### src/rtl/regfile_access_ctrl.sv
// regfile_access_ctrl
//
// Sequences a single-port 64x32 register file that does either one
// two-operand read or one write per clock edge. Write-back traffic is queued
// in a small FIFO write buffer. Decode reads are served whenever the buffer
// allows it. A write is forced when any of these holds:
//   - the buffer is full
//   - a pending entry targets one of the read operands
//   - the buffer has waited MAX_WAIT cycles without draining
//
// Ports
//   clock, reset                 system clock, synchronous active-high reset
//   rd_req / rd_rs_addr / rd_rt_addr   decode read request and operand addresses
//   rd_ack                       read issued to the register file this cycle
//   rd_valid, rd_rs_data, rd_rt_data   operand data, one cycle after rd_ack
//   wb_req / wb_addr / wb_data   write-back offer
//   wb_ready                     buffer can accept a write this cycle
//   wb_count                     number of buffered writes
//   rf_rs_addr, rf_rt_addr, rf_rd_addr, rf_write, rf_data_in   register file controls
//   rf_rs, rf_rt                 register file read data
module regfile_access_ctrl #(
   parameter int WB_DEPTH = 4,
   parameter int MAX_WAIT = 8
) (
   input  logic                       clock,
   input  logic                       reset,
   input  logic                       rd_req,
   input  logic [5:0]                 rd_rs_addr,
   input  logic [5:0]                 rd_rt_addr,
   output logic                       rd_ack,
   output logic                       rd_valid,
   output logic [31:0]                rd_rs_data,
   output logic [31:0]                rd_rt_data,
   input  logic                       wb_req,
   input  logic [5:0]                 wb_addr,
   input  logic [31:0]                wb_data,
   output logic                       wb_ready,
   output logic [$clog2(WB_DEPTH):0]  wb_count,
   output logic [5:0]                 rf_rs_addr,
   output logic [5:0]                 rf_rt_addr,
   output logic [5:0]                 rf_rd_addr,
   output logic                       rf_write,
   output logic [31:0]                rf_data_in,
   input  logic [31:0]                rf_rs,
   input  logic [31:0]                rf_rt
);

   localparam int PTR_W = $clog2(WB_DEPTH);
   localparam int CNT_W = PTR_W + 1;
   localparam int AGE_W = $clog2(MAX_WAIT + 1);

   typedef enum logic [1:0] {
      OP_IDLE  = 2'b00,
      OP_READ  = 2'b01,
      OP_WRITE = 2'b10
   } op_e;

   logic [5:0]          buf_addr_q [WB_DEPTH];
   logic [5:0]          buf_addr_d [WB_DEPTH];
   logic [31:0]         buf_data_q [WB_DEPTH];
   logic [31:0]         buf_data_d [WB_DEPTH];
   logic [WB_DEPTH-1:0] buf_vld_q, buf_vld_d;
   logic [PTR_W-1:0]    head_q, head_d;
   logic [PTR_W-1:0]    tail_q, tail_d;
   logic [CNT_W-1:0]    count_q, count_d;
   logic [AGE_W-1:0]    age_q, age_d;
   logic                rd_valid_q, rd_valid_d;

   logic empty_s, full_s, hazard_s, age_max_s, enq_s, deq_s;
   op_e  op_s;

   assign empty_s   = (count_q == {CNT_W{1'b0}});
   assign full_s    = (count_q == CNT_W'(WB_DEPTH));
   assign age_max_s = (age_q == AGE_W'(MAX_WAIT));

   // A read hazards when either operand matches any still-buffered write.
   always_comb begin
      hazard_s = 1'b0;
      for (int i = 0; i < WB_DEPTH; i++) begin
         hazard_s = hazard_s | (buf_vld_q[i] &
                    ((buf_addr_q[i] == rd_rs_addr) | (buf_addr_q[i] == rd_rt_addr)));
      end
      hazard_s = hazard_s & rd_req;
   end

   // Pick this cycle's register-file operation.
   // An empty buffer never writes, so a write offered alongside a read is
   // ordered after it and the read sees the old value.
   always_comb begin
      op_s = OP_IDLE;
      if (reset) begin
         op_s = OP_IDLE;
      end else if (empty_s) begin
         if (rd_req) begin
            op_s = OP_READ;
         end else begin
            op_s = OP_IDLE;
         end
      end else if (full_s || hazard_s || age_max_s || !rd_req) begin
         op_s = OP_WRITE;
      end else begin
         op_s = OP_READ;
      end
   end

   assign rd_ack     = (op_s == OP_READ);
   assign rf_write   = (op_s == OP_WRITE);
   assign wb_ready   = !reset && !full_s;
   assign enq_s      = wb_req && wb_ready;
   assign deq_s      = rf_write;

   assign rf_rs_addr = rd_rs_addr;
   assign rf_rt_addr = rd_rt_addr;
   assign rf_rd_addr = buf_addr_q[head_q];
   assign rf_data_in = buf_data_q[head_q];
   assign rd_rs_data = rf_rs;
   assign rd_rt_data = rf_rt;
   assign rd_valid   = rd_valid_q;
   assign wb_count   = count_q;

   // Next state of the write buffer, its age counter and the read-valid flag.
   // Enqueue and dequeue never touch the same slot: dequeue needs a non-empty
   // buffer and enqueue needs a non-full one.
   always_comb begin
      buf_addr_d = buf_addr_q;
      buf_data_d = buf_data_q;
      buf_vld_d  = buf_vld_q;
      head_d     = head_q;
      tail_d     = tail_q;
      count_d    = count_q;
      age_d      = age_q;
      rd_valid_d = rd_ack;

      if (deq_s) begin
         buf_vld_d[head_q] = 1'b0;
         head_d            = head_q + PTR_W'(1);
      end else begin
         head_d = head_q;
      end

      if (enq_s) begin
         buf_addr_d[tail_q] = wb_addr;
         buf_data_d[tail_q] = wb_data;
         buf_vld_d[tail_q]  = 1'b1;
         tail_d             = tail_q + PTR_W'(1);
      end else begin
         tail_d = tail_q;
      end

      case ({enq_s, deq_s})
         2'b10:   count_d = count_q + CNT_W'(1);
         2'b01:   count_d = count_q - CNT_W'(1);
         default: count_d = count_q;
      endcase

      if (empty_s || deq_s) begin
         age_d = {AGE_W{1'b0}};
      end else if (age_max_s) begin
         age_d = age_q;
      end else begin
         age_d = age_q + AGE_W'(1);
      end
   end

   // State registers; reset discards buffered writes and any pending read.
   always_ff @(posedge clock) begin
      if (reset) begin
         for (int i = 0; i < WB_DEPTH; i++) begin
            buf_addr_q[i] <= 6'd0;
            buf_data_q[i] <= 32'd0;
         end
         buf_vld_q  <= {WB_DEPTH{1'b0}};
         head_q     <= {PTR_W{1'b0}};
         tail_q     <= {PTR_W{1'b0}};
         count_q    <= {CNT_W{1'b0}};
         age_q      <= {AGE_W{1'b0}};
         rd_valid_q <= 1'b0;
      end else begin
         buf_addr_q <= buf_addr_d;
         buf_data_q <= buf_data_d;
         buf_vld_q  <= buf_vld_d;
         head_q     <= head_d;
         tail_q     <= tail_d;
         count_q    <= count_d;
         age_q      <= age_d;
         rd_valid_q <= rd_valid_d;
      end
   end

endmodule

### config.mk
export PLATFORM = asap7
export DESIGN_NAME = regfile_access_ctrl
export DESIGN_NICKNAME = d
export VERILOG_FILES = /design/src/rtl/regfile_access_ctrl.sv
export SDC_FILE = /design/constraint.sdc
export NUM_CORES = 1
export LEC_CHECK = 0
export BUFFER_PORTS_ARGS = -buffer_cell BUFx2_ASAP7_75t_R
export CAP_MARGIN = 25
export CORE_ASPECT_RATIO = 0.6
export CORE_MARGIN = 1.2
export CORE_UTILIZATION = 40
export CORNER = TC
export CTS_BUF_LIST = BUFx8_ASAP7_75t_R
export DETAILED_ROUTE_END_ITERATION = 10
export HOLD_SLACK_MARGIN = 6.0
export PLACE_DENSITY_LB_ADDON = 0.25
export SYNTH_ARGS = -nofsm -noshare
export SYNTH_HDL_FRONTEND = slang
export SYNTH_SLANG_ARGS = --single-unit
### constraint.sdc
# times in ps, capacitances in fF
create_clock -name clock -period 920 [get_ports clock]
set_input_delay 184 -clock clock [delete_from_list [all_inputs] [get_ports clock]]
set_output_delay 184 -clock clock [all_outputs]
set_load 3 [all_outputs]
==> results of run 1 <==
-- worst paths after layout --
kind	endpoint	slack [ps]	depth (start not counted)
max	rd_ack	293	8
min reg2reg	buf_vld_q[1]$_SDFF_PP0_	61	1
min	buf_vld_q[1]$_SDFF_PP0_	61	1
max reg2reg	buf_data_q[6]$_SDFFE_PP0P_	500	8
-- synthesized netlist by cell type --
master	n	area (µm²)
AOI21x1	1	0.117
INVx1	92	4.02
AO21x1	81	7.09
AND4x1	9	0.919
OR4x1	3	0.306
NAND3x1	1	0.160
AOI22x1	3	0.437
AND2x2	8	0.700
DFFHQNx1	168	49.0
OR2x2	39	3.41
OA21x2	6	0.612
XOR2x2	38	6.09
OA211x2	192	22.4
NOR2x1	39	3.41
NAND2x1	156	13.6
BUFx6f	2	0.292
AND4x2	1	0.117
AND3x1	12	1.05
AO221x1	2	0.292
OAI22x1	1	0.146
AOI211x1	2	0.350
OR3x1	9	0.787
BUFx3	7	0.612
INVx4	1	0.0875
AO21x2	1	0.102
XNOR2x2	14	2.25
BUFx2	148	10.8
AOI221x1	3	0.612
-- registers in the layout, indices dropped and copies added, names as in the netlist --
signal      cells
tail_q          2
head_q          2
rd_valid        1
buf_addr_q     24
buf_vld_q       4
wb_count        3
age_q           4
buf_data_q    128
-- area by class of cell --
type | count | area [µm²] | area share, %
multi-input cells | 621 | 65.0 | 48.3
flip-flops and latches | 168 | 49.0 | 36.4
clock inverters | 12 | 0.729 | 0.542
well taps | 102 | 2.97 | 2.21
clock buffers | 20 | 3.50 | 2.60
inverters | 93 | 4.11 | 3.06
repair buffers | 122 | 9.19 | 6.83
-- layer usage --
layer	part of all wire, %	track usage, %	vias to the layer above
M1	-	-	3394
M2	48	20.7	4826
M3	39	12.4	408
M4	8.5	2.97	156
M5	4.5	2.45	58
M6	0.72	0.725	0
M7	0	0	-
-- per-stage QoR --
step                total power, mW  utilization, %  hold slack [ps]  area, µm²
floorplan                     0.318               -             56.2        130
global placement              0.328            40.8             58.6        130
detailed placement            0.328            40.8             60.3        130
CTS                           0.478            42.2             61.2        135
global route                  0.489            42.2             66.2        135
finish                        0.476            42.2             60.7        135
-- kinds of logic after synthesis --
group	after synthesis	synth area share, %
compound gates	292	24.8
xor+xnor	52	6.43
buf+inv	250	12.2
flops	168	37.7
simple gates	277	18.9
-- critical path: stages --
cell,delay (ps)
BUFx2,24
XNOR2x2,38
OR4x1,37
OR4x1,43
AND4x2,29
AND2x2,33
OA21x2,28
BUFx2,24
-- power breakdown --
group	switching (mW)	internal, mW	total (mW)
clock	0.0788	0.0770	0.156
sequential	0.00933	0.229	0.238
combinational	0.0425	0.0397	0.0823
total	0.131	0.345	0.476
==> results.yml, run 1 <==
outcome:
  status: "complete, no violations"
grt:
  grt_start_max_net_pins: 84
  overflow: 0
  gr-usage-all-layers_pct: 7.89
  grt_pass1_vias: 7535
  grt_pass1_wl_mm: 4.20
synthesis:
  ys_seq_area_share_pct: 37.7
  synth_warnings: 1
  netlist_area_um2: 130
  syn_avg_cell_area_um2: 0.125
  synth_cells: 1039
  ys_seq_elements: 168
  ys_types: 28
  synth_nets: 1157
critical_path:
  startpoint: "rd_rs_addr[1]"
  reg2reg_from: "wb_count[0]$_SDFFE_PP0P_"
  crit_path_end_kind: "primary output"
  start_kind: "primary input"
  critPathKind: "in -> out"
  crit_arrival_ps: 443
  cp_max_fo: 8
  required_ps: 736
clock_tree:
  worstSkewPairLatency_ps: 65
  holdBufCountCts: 0
  cts_buffer_depth: 2
  cts_root_buf: "BUFx8"
  postCtsResizedCells: 0
  cts_buffers: 17
  cts_sinks: 168
  cts_setup_buffers: 0
  cts.clk_slew.worst_paths_ps: 18
  ctsHtreeMaxLevel: 4
  cts_tree: "done"
layout:
  drive_above_1_share_pct: 43.5
  syn2layout_area_growth_pct: 3.64
  final_common_cell: "OA211x2"
  nFillCells: 1564
  stdcell_count: 1138
  most-common-layout-cells: "192 x OA211x2, 167 x DFFHQNx1, 156 x NAND2x1"
  nets: 1141
  n_antenna_cell: 0
drt:
  wire_per_inst_um: 2.44
  drc: 0
  m4_length_um: 236
  m3_length_mm: 1.08
  finalWirelength_mm: 2.78
  drt-pass1-iter-count: 4
  vias: 8842
  wl_m2_mm: 1.32
  drtIter0Drc: 236
  vias_per_cell: 7.77
  ant_nets: 0
timing:
  worstMarginPinSlew_ps: 223
  finalCriticalPeriod_ps: 627
  maxSlewHeadroom_pct: 30.2
  fin_crit_sh_pct: 68.2
  setup_ws_ps: 293
  max_freq_ghz: 1.59
  setup_tns_ps: 0
  finalHoldViolations: 0
  finalMaxSlewViolations: 0
  rsz0062_at_grt: "false"
  setup_viol: 0
  worst_clock_skew_ps: 4.87
power:
  powerDensity_nw_per_um2: 3540
  vdd_ir_drop_max_uv: 1230
  p_leak_nw: 128
floorplanning:
  io_pins: 239
  core_um2: 319
  rows: 51
  dieArea_um2: 420
  start_util_pct: 40.7
  die_x_um: 25.7
  die_y_um: 16.4
placement:
  hpwl_mm: 1.78
  placed_cells: 1106
  place_congestion: 0.563
  portBuffers: 110
  preCtsSetupSlack_ps: 294
flow_run:
  cap_viol_max_count: 0
worst_hold_path:
  hp-start: "buf_vld_q[1]$_SDFF_PP0_"
  hp-class: "reg -> reg"
Note: power is estimated with default switching activity, not from simulation.
==> run 2: changes to the inputs <==
clock period = 510 ps   (was 920 ps; I/O delays follow)
==> run 2 against run 1 <==
Against the previous run:
- first-iteration DRC count is 0.85% higher
- the flow now finishes with violations (max-slew violations)
- largest cell class unchanged
- core utilization is 0.087 points higher
- cell count hardly changed
- die area stayed put
- critical endpoint unchanged
- clock-buffer cell count stayed put
- largest power group unchanged
==> results.yml, run 2 (same netlist as run 1, synthesis figures left out) <==
layout:
  seq_area_um2: 49.0
  largest_reg_flops: 128
  final_common_cell: "OA211x2"
  drive_above_1_share_pct: 43.8
  syn2layout_area_growth_pct: 3.85
  multi_input_area_um2: 65.0
  stdcell_count: 1137
  n_antenna_cell: 0
  most-common-layout-cells: "192 x OA211x2, 167 x DFFHQNx1, 156 x NAND2x1"
  final_area_um2: 135
  fin_util_pct: 42.3
  regMostFlops: "buf_data_q"
  largestRegisters: "buf_data_q x128, buf_addr_q x24"
  nFillCells: 1618
  nets: 1140
clock_tree:
  cts_buffers: 17
  worstSkewPairLatency_ps: 66
  cts_root_buf: "BUFx8"
  cts_setup_buffers: 0
  cts.clk_slew.worst_paths_ps: 18
  cts_buffer_depth: 2
  postCtsResizedCells: 0
  cts_tree: "done"
  cts_sinks: 168
  holdBufCountCts: 0
  ctsHtreeMaxLevel: 4
floorplanning:
  core_um2: 319
  io_pins: 239
  start_util_pct: 40.7
  die_y_um: 16.4
  rows: 51
  dieArea_um2: 420
  die_x_um: 25.7
timing:
  setup_tns_ps: 0
  worst_clock_skew_ps: 4.55
  maxSlewHeadroom_pct: -32.3
  finalMaxSlewViolations: 91
  max_freq_ghz: 2.09
  finalHoldViolations: 0
  finalCriticalPeriod_ps: 478
  worstMarginPinSlew_ps: 423
  rsz0062_at_grt: "false"
  setup_viol: 0
  fin_crit_sh_pct: 93.7
critical_path:
  crit_buf_inv: 1
  cp_cell_sequence: "XNOR2x2 > OR4x1 > OR4x1 > AND4x2 > AND2x2 > OA21x2 > BUFx2"
  slowest_stage: "DFFHQNx1"
  cp_max_fo: 8
  max_stage_delay_ps: 73
  required_ps: 408
  critPathKind: "reg -> out"
  start_kind: "flip-flop"
  cp_common_cell: "OR4x1"
  rrSetupSlack_ps: 171
  critPathTopFamily: "simple AND/OR/NAND/NOR gates"
  crit_path_end_kind: "primary output"
  crit_arrival_ps: 376
power:
  vdd_ir_drop_max_uv: 1870
  p_leak_nw: 128
  total_power_uw: 866
  powerDensity_nw_per_um2: 6430
placement:
  placed_cells: 1105
  postPlaceCellArea_um2: 130
  place_congestion: 0.575
  hpwl_mm: 1.73
  portBuffers: 110
grt:
  grt_pass1_vias: 7530
  gr-usage-all-layers_pct: 7.88
  overflow: 0
  grt_start_max_net_pins: 161
  grt_pass1_wl_mm: 4.18
flow_run:
  cap_viol_max_count: 0
drt:
  drt-pass1-iter-count: 4
  vias: 8794
  finalWirelength_mm: 2.77
  vias_per_cell: 7.73
  drtIter0Drc: 238
  wire_per_inst_um: 2.43
  drc: 0
  ant_nets: 0
worst_hold_path:
  hp-class: "reg -> reg"
outcome:
  violations: "max-slew violations"
  status: "complete, but fails checks"
-- run 2: cell types whose count changed in the layout (fill, tap and decap cells not counted) --
cell	change
INVx5	+1
INVx3	+3
INVx2	-3
INVx4	+2
INVx1	-3
BUFx3	-4
BUFx6f	+3
-- run 2: path summary, 6_finish.rpt --
kind	end	startpoint	cells after the start
worst max-delay path	rd_ack	buf_addr_q[19]$_SDFFE_PP0P_	7
worst min-delay path	buf_vld_q[1]$_SDFF_PP0_	buf_vld_q[1]$_SDFF_PP0_	1
worst max register to register	buf_vld_q[3]$_SDFF_PP0_	buf_addr_q[19]$_SDFFE_PP0P_	7
worst min register to register	buf_vld_q[1]$_SDFF_PP0_	buf_vld_q[1]$_SDFF_PP0_	1
-- run 2: final cells by class --
cell class | instances | share of cell area (%)
repair buffers | 121 | 6.88
clock buffers | 20 | 2.60
flip-flops and latches | 168 | 36.4
multi-input cells | 621 | 48.2
well taps | 102 | 2.21
clock inverters | 12 | 0.681
inverters | 93 | 3.05
-- run 2: worst reg2reg max path, delay by kind of cell, from the launching register on --
family                    cells  stage delay, ps
AOI/OAI and AO/OA             2              70
DFF                           1              73
and+or+nand+nor               4             143
xor gates and xnor gates      1              46
-- run 2: routing by layer --
layer	share of wire (%)	wire length (µm)	vias to the layer above	track usage, %
M1	-	-	3392	-
M2	47	1310	4763	21.0
M3	39	1070	426	12.1
M4	8.5	234	155	2.85
M5	4.8	134	58	2.56
M6	0.72	20	0	0.725
M7	0	0	-	0
-- run 2: metrics by stage --
stage                     hold WS (ps)  setup slack (ps)
after global routing              59.1              21.6
final                             60.6              31.9
after CTS                         58.9              32.0
after global placement            58.4              53.4
after floorplan                   56.2               114
after detailed placement          59.5              52.6
-- run 2: power breakdown --
group          internal, mW  switching (mW)
registers             0.412          0.0133
clock network         0.142           0.147
logic                0.0720          0.0797
total                 0.626           0.240
==> run 3: changes to the inputs <==
--- a/config.mk
+++ b/config.mk
@@ -10,4 +10,4 @@
 export CORE_ASPECT_RATIO = 0.6
-export CORE_MARGIN = 1.2
-export CORE_UTILIZATION = 40
+export CORE_MARGIN = 0.5
+export CORE_UTILIZATION = 51
 export CORNER = TC
==> constraint.sdc (replaced) <==
# times in ps, capacitances in fF
create_clock -name clock -period 510 [get_ports clock]
set_input_delay 51 -clock clock [delete_from_list [all_inputs] [get_ports clock]]
set_output_delay 51 -clock clock [all_outputs]
set_load 3 [all_outputs]
==> run 3 against run 2 <==
Against the previous run:
- the flow now finishes without violations
- total power rose by 0.52%
- global-route usage rose by 2.6 points
- routed wire length fell by 10%
- maximum frequency rose by 12%
- largest cell class unchanged
- cell count fell by 0.53%
- critical path type unchanged
- setup slack improved by 51 ps
- non-clock buffer count rose by 6
- core utilization rose by 12 points
- clock skew rose by 0.29 ps
- register-to-register slack got worse by 7 ps
- hold slack got worse by 40 ps
- die area fell by 31%
==> results.yml, run 3 (same netlist as run 1, synthesis figures left out) <==
timing:
  maxSlewHeadroom_pct: 42.7
  fin_crit_sh_pct: 83.8
  worst_clock_skew_ps: 4.84
  finalHoldViolations: 0
  max_freq_ghz: 2.34
  finalCriticalPeriod_ps: 427
  setup_viol: 0
  finalMaxSlewViolations: 0
  rsz0062_at_grt: "false"
  worstMarginPinSlew_ps: 183
  setup_tns_ps: 0
power:
  internal_power_uw: 623
  vdd_ir_drop_max_uv: 2520
  p_comb_share_pct: 17.5
  total_power_uw: 871
  p_sw_uw: 247
  powerDensity_nw_per_um2: 6430
  p_leak_nw: 130
  power_frac_seq_pct: 48.8
  clkPwrFrac_pct: 33.7
  p_sw_share_pct: 28.4
layout:
  final_common_cell: "OA211x2"
  seq_area_um2: 49.0
  drive_above_1_share_pct: 44.2
  syn2layout_area_growth_pct: 4.27
  stdcell_count: 1131
  nets: 1146
  largestRegisters: "buf_data_q x128, buf_addr_q x24"
  final_area_um2: 135
  nFillCells: 1332
  most-common-layout-cells: "192 x OA211x2, 167 x DFFHQNx1, 156 x NAND2x1"
  n_antenna_cell: 0
  largest_reg_flops: 128
  regMostFlops: "buf_data_q"
  multi_input_area_um2: 65.0
floorplanning:
  rows: 45
  io_pins: 239
  dieArea_um2: 288
  die_x_um: 21.6
  die_y_um: 13.4
  core_um2: 249
  start_util_pct: 52.1
grt:
  grt_start_max_net_pins: 61
  overflow: 0
  grt_pass1_vias: 7531
  gr-usage-all-layers_pct: 10.4
  grt_pass1_wl_mm: 3.82
clock_tree:
  ctsHtreeMaxLevel: 4
  cts_tree: "done"
  worstSkewPairLatency_ps: 65
  cts_buffer_depth: 2
  postCtsResizedCells: 0
  cts_setup_buffers: 0
  holdBufCountCts: 0
  cts_buffers: 17
  cts_sinks: 168
  cts.clk_slew.worst_paths_ps: 20
  cts_root_buf: "BUFx8"
drt:
  drc: 0
  drtIter0Drc: 262
  drt-pass1-iter-count: 4
  vias_per_cell: 7.83
  vias: 8857
  finalWirelength_mm: 2.48
  wire_per_inst_um: 2.19
  ant_nets: 0
critical_path:
  start_kind: "flip-flop"
  required_ps: 459
  crit_arrival_ps: 376
  critPathKind: "reg -> out"
  crit_path_end_kind: "primary output"
  cp_max_fo: 8
placement:
  place_congestion: 0.548
  placed_cells: 1098
  portBuffers: 110
  hpwl_mm: 1.58
  postPlaceCellArea_um2: 131
outcome:
  status: "complete, no violations"
flow_run:
  cap_viol_max_count: 0
worst_hold_path:
  hp-class: "in -> reg"
==> run 3: worst paths after layout <==
kind | start | end | slack (ps) | cells after the start
worst max-delay path | buf_addr_q[23]$_SDFFE_PP0P_ | rd_ack | 83 | 7
worst min-delay path | wb_data[30] | buf_data_q[62]$_SDFFE_PP0P_ | 21 | 2
worst max register to register | wb_count[0]$_SDFFE_PP0P_ | buf_vld_q[3]$_SDFF_PP0_ | 165 | 8
worst min register to register | buf_vld_q[1]$_SDFF_PP0_ | buf_vld_q[1]$_SDFF_PP0_ | 63 | 1
==> run 3: area by class of cell <==
cell class | count | share of cell area (%)
multi-input cells | 621 | 48.0
flip-flops and latches | 168 | 36.2
repair buffers | 127 | 7.44
inverters | 93 | 3.04
clock buffers | 19 | 2.46
well taps | 90 | 1.94
clock inverters | 13 | 0.873
==> run 3: per-layer routing <==
metal	routed length, µm	track usage [%]
M2	1100	28.1
M3	1000	16.9
M4	282	3.92
M5	83	2.36
M6	9	0.574
M7	0	0
==> run 3: critical path, stage by stage, from the launching register on <==
cell and delay (ps):
DFFHQNx1 75, XNOR2x2 45, OR4x1 33, OR4x1 44
AND4x2 30, AND2x2 34, OA21x2 27, BUFx2 23
==> run 3: per-stage QoR <==
| stage | hold WS (ps) | setup WS, ps | util [%] |
|---|---|---|---|
| 3_3_place_gp | 60.5 | 126 | 52.2 |
| 3_5_place_dp | 61.9 | 124 | 52.4 |
| 6_report | 20.9 | 82.8 | 54.3 |
| 2_1_floorplan | 56.2 | 194 | - |
| 4_1_cts | 7.24 | 84.3 | 54.3 |
| 5_1_grt | 15.3 | 73.6 | 54.3 |
==> run 3: power groups by stage <==
stage | registers [mW] | clock network (mW) | logic, mW
after floorplan | 0.438 | 0 | 0.137
after global placement | 0.440 | 0 | 0.150
after detailed placement | 0.440 | 0 | 0.152
after CTS | 0.426 | 0.296 | 0.152
after global routing | 0.425 | 0.308 | 0.160
final | 0.425 | 0.293 | 0.152
